<file path="src/rtl/spram_ctrl.sv">
// ============================================================================
// spram_ctrl : load/store request controller for the single-port data SPRAM
//              (sub-word stores done as read-modify-write)
// Revision   : 1.0
// ============================================================================
`default_nettype none

module spram_ctrl (
  input  logic        clk,
  input  logic        rst,
  input  logic        req_valid,
  output logic        req_ready,
  input  logic        req_we,
  input  logic [1:0]  req_size,
  input  logic        req_signed,
  input  logic [14:0] req_addr,
  input  logic [31:0] req_wdata,
  output logic        resp_valid,
  output logic [31:0] resp_rdata,
  output logic        resp_err,
  output logic        mem_rd_en,
  output logic [14:0] mem_addr,
  input  logic [31:0] mem_rd_data,
  input  logic        mem_rd_valid,
  output logic        mem_wr_en,
  output logic [31:0] mem_wr_data
);

  typedef enum logic [2:0] {
    S_IDLE = 3'd0,
    S_RD   = 3'd1,
    S_WAIT = 3'd2,
    S_WR   = 3'd3,
    S_RESP = 3'd4
  } state_t;

  state_t      state_q, state_d;
  logic        we_q, we_d;
  logic [1:0]  size_q, size_d;
  logic        signed_q, signed_d;
  logic [14:0] addr_q, addr_d;
  logic [31:0] wdata_q, wdata_d;
  logic [31:0] rdata_q, rdata_d;
  logic        err_q, err_d;

  logic        w_req_err;
  logic [7:0]  w_byte;
  logic [15:0] w_half;
  logic [31:0] w_load;
  logic [31:0] w_merged;

  // Misaligned or illegal-size requests complete immediately with an error.
  always_comb begin
    w_req_err = 1'b0;
    case (req_size)
      2'd0:    w_req_err = 1'b0;
      2'd1:    w_req_err = req_addr[0];
      2'd2:    w_req_err = (req_addr[1:0] != 2'b00);
      default: w_req_err = 1'b1;
    endcase
  end

  // Lane extraction for loads and lane merge for sub-word stores.
  always_comb begin
    w_byte = mem_rd_data[7:0];
    case (addr_q[1:0])
      2'd0:    w_byte = mem_rd_data[7:0];
      2'd1:    w_byte = mem_rd_data[15:8];
      2'd2:    w_byte = mem_rd_data[23:16];
      default: w_byte = mem_rd_data[31:24];
    endcase
    w_half = addr_q[1] ? mem_rd_data[31:16] : mem_rd_data[15:0];

    w_load = mem_rd_data;
    case (size_q)
      2'd0:    w_load = {{24{signed_q & w_byte[7]}}, w_byte};
      2'd1:    w_load = {{16{signed_q & w_half[15]}}, w_half};
      default: w_load = mem_rd_data;
    endcase

    w_merged = mem_rd_data;
    if (size_q == 2'd0) begin
      case (addr_q[1:0])
        2'd0:    w_merged[7:0]   = wdata_q[7:0];
        2'd1:    w_merged[15:8]  = wdata_q[7:0];
        2'd2:    w_merged[23:16] = wdata_q[7:0];
        default: w_merged[31:24] = wdata_q[7:0];
      endcase
    end else if (addr_q[1]) begin
      w_merged[31:16] = wdata_q[15:0];
    end else begin
      w_merged[15:0]  = wdata_q[15:0];
    end
  end

  always_comb begin
    state_d  = state_q;
    we_d     = we_q;
    size_d   = size_q;
    signed_d = signed_q;
    addr_d   = addr_q;
    wdata_d  = wdata_q;
    rdata_d  = rdata_q;
    err_d    = err_q;
    case (state_q)
      S_IDLE: begin
        if (req_valid) begin
          we_d     = req_we;
          size_d   = req_size;
          signed_d = req_signed;
          addr_d   = req_addr;
          wdata_d  = req_wdata;
          rdata_d  = 32'h0;
          err_d    = w_req_err;
          if (w_req_err) begin
            state_d = S_RESP;
          end else if (req_we && (req_size == 2'd2)) begin
            state_d = S_WR;
          end else begin
            state_d = S_RD;
          end
        end
      end
      S_RD: state_d = S_WAIT;
      S_WAIT: begin
        if (mem_rd_valid) begin
          if (we_q) begin
            wdata_d = w_merged;
            state_d = S_WR;
          end else begin
            rdata_d = w_load;
            state_d = S_RESP;
          end
        end
      end
      S_WR:    state_d = S_RESP;
      S_RESP:  state_d = S_IDLE;
      default: state_d = S_IDLE;
    endcase
  end

  always_ff @(posedge clk or posedge rst) begin
    if (rst) begin
      state_q  <= S_IDLE;
      we_q     <= 1'b0;
      size_q   <= 2'd0;
      signed_q <= 1'b0;
      addr_q   <= 15'h0;
      wdata_q  <= 32'h0;
      rdata_q  <= 32'h0;
      err_q    <= 1'b0;
    end else begin
      state_q  <= state_d;
      we_q     <= we_d;
      size_q   <= size_d;
      signed_q <= signed_d;
      addr_q   <= addr_d;
      wdata_q  <= wdata_d;
      rdata_q  <= rdata_d;
      err_q    <= err_d;
    end
  end

  // Strobes decode purely from the state register so reset drops them at once.
  assign req_ready   = (state_q == S_IDLE);
  assign mem_rd_en   = (state_q == S_RD);
  assign mem_wr_en   = (state_q == S_WR);
  assign resp_valid  = (state_q == S_RESP);
  assign resp_rdata  = resp_valid ? rdata_q : 32'h0;
  assign resp_err    = resp_valid & err_q;
  assign mem_addr    = addr_q;
  assign mem_wr_data = req_ready ? 32'h0 : wdata_q;

endmodule

`default_nettype wire

</file>
<file path="config.mk">
export PLATFORM = ihp-sg13g2
export DESIGN_NAME = spram_ctrl
export DESIGN_NICKNAME = d
export VERILOG_FILES = /design/src/rtl/spram_ctrl.sv
export SDC_FILE = /design/constraint.sdc
export NUM_CORES = 1
export LEC_CHECK = 0
export ABC_AREA = 1
export BUFFER_PORTS_ARGS = -buffer_cell sg13g2_buf_4
export CAP_MARGIN = 10
export CORE_MARGIN = 20
export CORE_UTILIZATION = 58
export CTS_CLUSTER_SIZE = 7
export DETAILED_ROUTE_END_ITERATION = 10
export HOLD_SLACK_MARGIN = 0.12
export PLACE_DENSITY = 0.88
export SLEW_MARGIN = 5
export SYNTH_ARGS = -nofsm -noshare
export SYNTH_HDL_FRONTEND = slang
export SYNTH_SLANG_ARGS = --single-unit
export TNS_END_PERCENT = 30
</file>
<file path="constraint.sdc">
create_clock -name clk -period 4.4 [get_ports clk]
set_input_delay 0.22 -clock clk [delete_from_list [all_inputs] [get_ports clk]]
set_output_delay 0.22 -clock clk [all_outputs]
set_load 0.1 [all_outputs]
</file>
# Yosys cells after proc, flatten, opt, wreduce, memory -nomap -nowiden
# Cells that the tools add are included.
# word_totals
regBits,87
latchBits,0
ramBits,0
romBits,0
inputBits,87
output_inout_bits,84
elab_cells,69
memories,0
# op_classes
addsub,0
mul,0
n_div,0
n_lt_le_gt_ge,0
n_eq_ne,15
n_shift,0
muxes,27
bitwise_logic,3
reduce_logical,14
# ops
op,n
$mux 32,9
$pmux 32 s2,3
$mux 16,3
$mux 8,4
$pmux 8 s3,1
$mux 3,4
$pmux 3 s4,1
$ne 2x2->1 const B,4
$reduce_and 4->1,2
$eq 2x1->1 const B,3
$eq 3x2->1 const B,2
$logic_not 2->1,3
$ne 3x3->1 const B,2
$reduce_and 6->1,1
$reduce_and 5->1,1
$eq 2x2->1 const B,2
$reduce_and 2->1,2
$reduce_bool 2->1,2
$and 1x1->1,3
$eq 3x1->1 const B,1
$eq 3x3->1 const B,1
$logic_not 3->1,1
$pmux 1 s3,1
$reduce_or 3->1,1
2 further kinds,2

# Logic depth before layout (Yosys ltp)
# Gate-level depths: netlist of run 1.
# depth
ltp_word,7
mapped_depth,12
ltp_nobuf,9

# Worst setup path after synthesis of run 1
# No wires, ideal clock.
# synth_path
path_type,register to output
from,reg state_q[1]
to,out mem_wr_data[12]
arrival_ns,1.538
required_time_ns,4.180
setup_slack_ns,2.642
stages_incl_launch_ff,5
n_path_buf,2
cell_sequence,dfrbpq_1 > nor3_2 > buf_8 > buf_1 > nor2_1
# synth_via
elab_chain_cells,2
# synth_rtl
element,line,text
start: declaration,37,"state_t state_q, state_d;"
start signal: assignment,153,state_q <= state_d;
$logic_not 3->1,165,assign req_ready = (state_q == S_IDLE);
named net req_ready,12,"output logic req_ready,"
$mux 32,172,assign mem_wr_data = req_ready ? 32'h0 : wdata_q;
end: declaration,26,output logic [31:0] mem_wr_data
# The timed path passes the listed nets, and every way through them passes these cells.

# Final worst setup path of run 1
# layout_path
from,reg state_q[1]
to,out mem_wr_data[19]
# layout_via
elab_chain_cells,2
# layout_rtl
element,line
$logic_not 3->1,165
$mux 32,172
# No other way between the ends.

==> flow_summary.yaml, run 1 <==
critical_path:
  cp_data_required_time_ns: 4.18
  r2r_setup_slack_ns: 2.68
  worstPathMaxFanout: 8
  critPathSlowestCell: "dfrbpq_1"
  crit_top_cell: "buf_1"
  end_kind: "output port"
  rr_endpoint: "wdata_q[9]"
  r2r_start: "state_q[2]"
  crit_family: "buffers and inverters"
  worst-setup-path-type: "flop to output port"
  cp-start-kind: "flop"
  path_cells: "nor3_2 -> buf_1 -> buf_1 -> buf_1 -> buf_1 -> nor2b_1 -> buf_4"
  critical_path_buf_inv_count: 5
  reg2regPathDepth: 10
  cpPeakStageDelay_ns: 0.28
  arrival_ns: 1.84
drt:
  dr.first_iter.drc_count: 436
  wl_um: 28600
  metal2Wirelength_um: 14500
  wl_per_cell_um: 28.9
  vias: 6112
  first_pass_iters: 5
  route.metal4.wl_um: 2410
  drc: 0
  dr.max_layer_used: "Metal5"
  dr_wl_metal3_um: 11700
  viasPerCell: 6.16
  antenna_left: 0
logic_synthesis:
  synth.avg_cell_area_um2: 13.2
  syn_inst: 747
  synth_cell_types: 25
  syn-cell-area_um2: 9880
  yosysSeqAreaShare_pct: 43.1
  synth_nets: 834
  yosysWarnings: 1
  synth-seq-cells: 87
  ys.flop_type: "dfrbpq_1"
global_routing:
  grt_usage_pct: 13.2
  antenna_found_initial: 0
  grt_pass1_vias: 5825
  grt_max_degree: 17
  grt_pass1_wl_um: 42400
  grt_overflow_total: 0
sta:
  drv_slew: 0
  period_minus_slack_ns: 2.06
  fin_crit_sh_pct: 46.9
  fmax_ghz: 0.485
  hold_viol: 0
  final.setup.tns_ns: 0
  tightest_slew_ns: 0.373
  setup-violations-final: 0
  fin_skew_ns: 0.00777
  max_slew_margin_pct: 85.1
  drv_fanout: 1
  rsz0062_at_grt: "no"
floorplan:
  coreArea_um2: 16200
  die_x_um: 171
  io_pins: 171
  die_y_um: 171
  rows: 33
  dieArea_um2: 29100
  start_util_pct: 60.9
  tap_cells: 0
min_path:
  hp-start: "req_wdata[12]"
  min_to: "wdata_q[12]"
  whs_path_depth: 5
  hp-class: "primary input to flop"
finish:
  nNetsFinal: 1072
  utilization_pct: 81.2
  stdcell_area_um2: 13200
  final.fill_count: 667
  syn2layout_area_growth_pct: 33.4
  diodes: 0
  drive_gt1_share_pct: 20.8
power_and_ir_drop:
  power_density_nw_per_um2: 363
  ir_worst_vdd_mv: 5.98
  power_leakage_nw: 303
place:
  dp_hpwl_um: 21400
  place.gp.congestion: 0.591
  portBuffers: 170
  place_area_um2: 12400
clocking:
  ctsHtreeMaxLevel: 4
  cts-root-buf: "buf_4"
  insertion_delay_ns: 0.33
  clkSlewWorstSetupHoldPaths_ns: 0.04
  cts_buffer_depth: 2
  cts_buffers: 17
  cts_tree: "done"
  clkSinkCount: 87
run_status:
  status: "complete, but fails checks"
  violations: "max-fanout violations"
job:
  drv_cap: 0
[layout make-up]
class	count	area, um^2	area share, %
Clock inverter	9	49.0	0.372
Timing Repair Buffer	264	3350	25.4
Sequential cell	87	4260	32.3
Clock buffer	17	392	2.97
Multi-Input combinational cell	563	4820	36.6
Inverter	52	308	2.34
[layer usage]
metal   GRT usage, %  vias up
Metal1             -     2919
Metal2          34.8     2785
Metal3          18.8      400
Metal4          1.11        8
Metal5             0        -
[placed cells by master, fill, tap and decap left out, types with 4 or more instances in the layout]
cell	count
nand2_1	268
buf_4	171
dfrbpq_1	87
nand3_1	73
buf_1	72
inv_1	57
nor2_1	52
nor2b_1	48
o21ai_1	24
dlygate4sd3_1	22
mux2_1	21
nand2b_1	19
a22oi_1	17
a21oi_1	16
buf_8	16
nor3_1	7
nor3_2	6
nand2_2	4
nor2_2	4
[metrics by stage]
| step | power [mW] | hold WS, ns | std cells | worst slack (ns) |
|---|---|---|---|---|
| after floorplan | 3.58 | 0.265 | 747 | 2.47 |
| after global placement | 4.14 | 0.278 | 944 | 2.82 |
| after detailed placement | 4.21 | 0.283 | 944 | 2.75 |
| after CTS | 4.72 | 0.121 | 989 | 2.41 |
| after global routing | 5.00 | 0.126 | 992 | 2.21 |
| final | 4.79 | 0.140 | 992 | 2.34 |
[worst register-to-register path, delay by kind of cell, from the launching register on]
family                 cells  stage delay [ns]
buffers and inverters      4             0.70
AND/OR/NAND/NOR            6             0.64
flip-flops                 1             0.27
[cell usage after synthesis (2+ instances only)]
cell type  instances  area share (%)
nor3_2             6            0.99
nor3_1             7            0.64
mux2_1            21             3.9
nor2_1            52             3.8
dfrbpq_1          87              43
nand3_1           73             6.7
o21ai_1           24             2.2
buf_8              6             1.4
inv_1             48             2.6
nand2_2            4            0.44
buf_4              5            0.73
nor2_2             4            0.44
a22oi_1           17             1.9
nor2b_1           48             4.4
nand2_1          268              20
buf_2             15             1.4
buf_1             19             1.4
nand4_1            2            0.22
inv_4              2            0.22
a21oi_1           16             1.5
nand2b_1          19             1.7
[power breakdown]
part | total, mW | internal [mW] | switching [mW]
sequential | 1.69 | 1.54 | 0.156
combinational | 2.59 | 0.769 | 1.83
clock | 0.498 | 0.280 | 0.218
[worst max path at each step]
stage | end | from | cells past startpoint | slack, ns
2_1_floorplan | err_q | rst | 1 | 2.47
3_3_place_gp | wdata_q[31] | rst | 7 | 2.82
3_5_place_dp | wdata_q[26] | rst | 7 | 2.75
4_1_cts | mem_wr_data[19] | state_q[1] | 7 | 2.41
5_1_grt | mem_wr_data[19] | state_q[1] | 7 | 2.21
6_report | mem_wr_data[19] | state_q[1] | 7 | 2.34
[kinds of logic after synthesis]
logic type / share of synthesized area, %
mux: 4.06
compound gates: 5.54
flops: 43.1
buf+inv: 8.06
simple gates: 39.2
[flip-flops by register name, indices dropped and copies added, names as in the netlist]
register	cells
state_q	3
err_q	1
wdata_q	32
we_q	1
mem_addr	15
signed_q	1
size_q	2
rdata_q	32
[what timing repair did]
item	CTS	global route
setup buffers	0	0
resized for setup	0	0
endpoints found under the hold margin	19	3
hold buffers	19	3
Note: power is estimated with default switching activity, not from simulation.
==> run 2: changes to the inputs <==
- CORE_UTILIZATION: 58 -> 54
- PLACE_DENSITY: 0.88 -> 0.82
- clock period: 4.4 -> 2.1 ns (I/O delays scaled with it)
==> run 2 against run 1 <==
- the run still ends with max-fanout violations unresolved
- die area rose by 5.6%
- power rose by 120%
- utilization rose by 1.1 points
- routed wire length rose by 5.4%
- worst hold slack improved by 0.14 ns
- register-to-register slack got worse by 2.5 ns
- count of clock-buffer cells in the layout did not move
- clock skew rose by 0.0037 ns
- first-iteration DRC count rose by 19%
- critical path type is now flop to flop
- highest routed layer unchanged
==> flow_summary.yaml, run 2 (synthesized netlist as in run 1, its figures left out) <==
run_status:
  status: "complete, but fails checks"
  violations: "max-fanout violations"
place:
  dp_hpwl_um: 21500
  portBuffers: 170
  place.gp.congestion: 0.573
floorplan:
  die_x_um: 175
  rows: 35
  coreArea_um2: 17800
  dieArea_um2: 30700
  start_util_pct: 55.4
  io_pins: 171
  die_y_um: 175
  tap_cells: 0
power_and_ir_drop:
  switchingPower_mw: 4.68
  ir_worst_vdd_mv: 11.2
  clkPwrFrac_pct: 9.9
  combinationalPowerShare_pct: 56.3
  power_density_nw_per_um2: 713
  finalPower_mw: 10.5
  power_leakage_nw: 344
  intPower_mw: 5.80
  p_sw_share_pct: 44.7
  p_seq_share_pct: 33.8
drt:
  metal2Wirelength_um: 16000
  drc: 0
  antenna_left: 0
  route.metal4.wl_um: 2010
  first_pass_iters: 4
  wl_per_cell_um: 27.8
  viasPerCell: 5.95
  dr_wl_metal3_um: 12100
  vias: 6455
  wl_um: 30200
  dr.first_iter.drc_count: 521
global_routing:
  grt_overflow_total: 0
  antenna_found_initial: 0
  grt_max_degree: 17
  grt_pass1_wl_um: 45600
  grt_pass1_vias: 6309
  grt_usage_pct: 13.1
finish:
  nNetsFinal: 1164
  drive_gt1_share_pct: 19.2
  utilization_pct: 82.3
  syn2layout_area_growth_pct: 48.7
  diodes: 0
  final_cell_mix: "268 x nand2_1, 172 x buf_4, 114 x dlygate4sd3_1, 87 x dfrbpq_1, 73 x nand3_1"
  final_common_cell: "nand2_1"
sta:
  drv_fanout: 1
  hold_viol: 0
  rsz0062_at_grt: "no"
  final.setup.tns_ns: 0
  drv_slew: 0
  fin_skew_ns: 0.0114
  max_slew_margin_pct: 85.7
  fin_crit_sh_pct: 93.6
  tightest_slew_ns: 0.360
  setup-violations-final: 0
  fmax_ghz: 0.509
  period_minus_slack_ns: 1.97
clocking:
  clkSinkCount: 87
  cts_setup_buffers: 0
  cts-root-buf: "buf_4"
  ctsHtreeMaxLevel: 4
  insertion_delay_ns: 0.34
  cts_tree: "done"
  cts_buffers: 17
  cts_buffer_depth: 2
  clkSlewWorstSetupHoldPaths_ns: 0.04
critical_path:
  r2r_setup_slack_ns: 0.13
  cp-start-kind: "flop"
  worstPathMaxFanout: 8
  end_kind: "flop"
  worst-setup-path-type: "flop to flop"
  cp_data_required_time_ns: 2.32
  arrival_ns: 2.19
job:
  drv_cap: 0
min_path:
  hp-class: "primary input to asynchronous set/reset pin"
==> run 2: path summary, 6_finish.rpt <==
| check | to | start | cells after the start |
|---|---|---|---|
| max | wdata_q[23] | state_q[1] | 11 |
| min | we_q | rst | 3 |
| max reg2reg | wdata_q[23] | state_q[1] | 11 |
| min reg2reg | wdata_q[16] | wdata_q[16] | 2 |
| max in group asynchronous | mem_addr[9] | rst | 4 |
| min in group clk | rdata_q[5] | mem_rd_data[5] | 7 |
==> run 2: layout make-up <==
cell class / instances / area (um^2)
Timing Repair Buffer: 356 / 4860
Clock inverter: 9 / 49.0
Multi-Input combinational cell: 563 / 4820
Sequential cell: 87 / 4260
Inverter: 52 / 308
Fill cell: 675 / 3150
Clock buffer: 17 / 392
==> run 2: power groups by stage <==
stage               sequential [mW]  clock, mW  combinational, mW
finish                         3.54       1.04               5.90
floorplan                      3.92          0               3.59
detailed placement             3.55          0               5.27
global placement               3.53          0               5.17
CTS                            3.53       1.06               5.73
global route                   3.59       1.12               6.23
==> run 2: what timing repair did <==
item	in CTS	in global routing
hold buffers	114	0
endpoints found under the hold margin	85	0
setup endpoints to repair	0	0
resized for setup	0	0
==> run 2: per-layer routing <==
metal / global-route usage (%) / up-vias / part of all wire (%)
Metal1: - / 3102 / -
Metal2: 36.3 / 3001 / 53
Metal3: 18.0 / 344 / 40
Metal4: 0.472 / 8 / 6.7
Metal5: 0 / - / 0.21
==> run 2: worst max-delay path: stages (launching register included) <==
cell and delay (ns):
dfrbpq_1 0.28, inv_8 0.05, nor3_2 0.16, nand2b_1 0.17, nand2_2 0.15, nor2_2 0.14, inv_4 0.08, buf_1 0.13
buf_1 0.18, nor2b_1 0.07, a21oi_1 0.07, dlygate4sd3_1 0.37
==> run 2: through the flow <==
| step | instance area (um^2) | hold slack (ns) | cells | setup WS (ns) |
|---|---|---|---|---|
| floorplan | 9880 | 0.219 | 747 | 0.282 |
| global placement | 12400 | 0.281 | 944 | 0.696 |
| detailed placement | 12400 | 0.282 | 944 | 0.609 |
| CTS | 14700 | 0.229 | 1084 | 0.274 |
| global route | 14700 | 0.272 | 1084 | 0.0419 |
| finish | 14700 | 0.279 | 1084 | 0.134 |
==> run 3: changes to the inputs <==
- RECOVER_POWER: unset -> 50
==> run 3 against run 2 <==
- the run still ends with max-fanout violations unresolved
- routed wire length up 0.14%
- via count down 0.43%
- clock power about the same
- worst hold slack worse by 0.0038 ns
- register-to-register slack better by 0.02 ns
- critical path depth unchanged
- clock skew down 0.0014 ns
- largest power group unchanged
==> flow_summary.yaml, run 3 (synthesized netlist as in run 1, its figures left out) <==
run_status:
  status: "complete, but fails checks"
  violations: "max-fanout violations"
drt:
  first_pass_iters: 4
  wl_um: 30200
  wl_per_cell_um: 27.9
  vias: 6427
  antenna_left: 0
  viasPerCell: 5.93
  dr.first_iter.drc_count: 475
  drc: 0
place:
  dp.cells: 944
  place.gp.congestion: 0.573
  portBuffers: 170
  dp_hpwl_um: 21500
  place_area_um2: 12400
min_path:
  hp-class: "primary input to flop"
  hp-start: "mem_rd_data[5]"
global_routing:
  grt_max_degree: 17
  antenna_found_initial: 0
  grt_pass1_vias: 6309
  grt_overflow_total: 0
  grt_usage_pct: 13.1
  grt_pass1_wl_um: 45600
floorplan:
  io_pins: 171
  dieArea_um2: 30700
  die_y_um: 175
  die_x_um: 175
  coreArea_um2: 17800
  rows: 35
  tap_cells: 0
  start_util_pct: 55.4
sta:
  setup-violations-final: 0
  fin_crit_sh_pct: 92.8
  fmax_ghz: 0.513
  hold_viol: 0
  rsz0062_at_grt: "no"
  drv_slew: 0
  max_slew_margin_pct: 80.9
  tightest_slew_ns: 0.478
  fin_skew_ns: 0.0101
  hold_ws_ns: 0.276
  drv_fanout: 1
  final.setup.tns_ns: 0
  period_minus_slack_ns: 1.95
power_and_ir_drop:
  power_leakage_nw: 349
  power_density_nw_per_um2: 712
  ir_worst_vdd_mv: 11.2
critical_path:
  crit_top_cell: "buf_1"
  worst-setup-path-type: "flop to flop"
  arrival_ns: 2.17
  path_cells: "inv_8 -> nor3_2 -> nand2b_1 -> nand2_2 -> nor2_2 -> inv_4 -> buf_1 -> buf_1 -> nor2b_1 -> a21oi_1 -> dlygate4sd3_1"
  critical_path_buf_inv_count: 5
  cp-start-kind: "flop"
  crit_family: "buffers and inverters"
  crit_path_start: "state_q[1]"
  worstPathMaxFanout: 8
  end_kind: "flop"
  rr_endpoint: "wdata_q[23]"
  endpoint: "wdata_q[23]"
  cpPeakStageDelay_ns: 0.37
  reg2regPathDepth: 11
  cp.depth: 11
  cp_data_required_time_ns: 2.32
  critPathSlowestCell: "dlygate4sd3_1"
  r2r_start: "state_q[1]"
  r2r_setup_slack_ns: 0.15
finish:
  diodes: 0
  final_common_cell: "nand2_1"
  syn2layout_area_growth_pct: 46.7
  utilization_pct: 81.2
  stdcell_area_um2: 14500
  fin_cells: 1084
  drive_gt1_share_pct: 16.4
  nNetsFinal: 1164
  final_cell_mix: "268 x nand2_1, 146 x buf_4, 114 x dlygate4sd3_1, 96 x buf_1, 87 x dfrbpq_1"
clocking:
  cts-root-buf: "buf_4"
  cts_buffers: 17
  cts_tree: "done"
  cts_setup_buffers: 0
  clkSlewWorstSetupHoldPaths_ns: 0.04
  ctsHtreeMaxLevel: 4
  cts_buffer_depth: 2
  clkSinkCount: 87
  insertion_delay_ns: 0.34
job:
  drv_cap: 0
[run 3: changes by cell type in the layout (fill, tap and decap cells not counted), moves of 2 or more]
cell	previous run	this run
buf_4	172	146
buf_1	70	96
nor3_1	7	9
nor3_2	6	4
[run 3: routing by layer]
metal	global-route usage, %	routed length, um
Metal2	36.3	15800
Metal3	18.0	12200
Metal4	0.472	2200
Metal5	0	8
[run 3: how the worst min path moves through the flow]
stage	endpoint	slack, ns	cells past startpoint
final	rdata_q[5]	0.28	7
after global routing	rdata_q[5]	0.27	7
after CTS	rdata_q[5]	0.23	7
after detailed placement	wdata_q[16]	0.28	2
after global placement	rdata_q[16]	0.28	2
after floorplan	mem_addr[0]	0.22	2
[run 3: per-stage QoR]
step                      worst slack, ns  power (mW)
after CTS                           0.274        10.3
after floorplan                     0.282        7.51
final                               0.152        10.3
after global placement              0.696        8.70
after detailed placement            0.609        8.82
after global routing               0.0525        10.8
[run 3: power breakdown]
| group | switching, mW | internal, mW |
|---|---|---|
| sequential | 0.311 | 3.22 |
| clock | 0.454 | 0.587 |
| combinational | 3.89 | 1.84 |
| total | 4.66 | 5.66 |
[run 3: what timing repair did]
action,CTS,global route
hold buffers,114,0
endpoints found under the hold margin,85,0
gates resized for setup,0,0
[run 3: cell type report]
cell class / count / area, um^2
Multi-Input combinational cell: 563 / 4810
Timing Repair Buffer: 356 / 4680
Sequential cell: 87 / 4260
Fill cell: 698 / 3350
Clock buffer: 17 / 392
Inverter: 52 / 307
Clock inverter: 9 / 49.0
[run 3: worst min-delay path, cell delays in order]
cell and delay [ns]:
buf_4 0.06, inv_1 0.09, nor2_1 0.06, nor3_1 0.10, nor2_1 0.07, nand2_1 0.04
o21ai_1 0.04
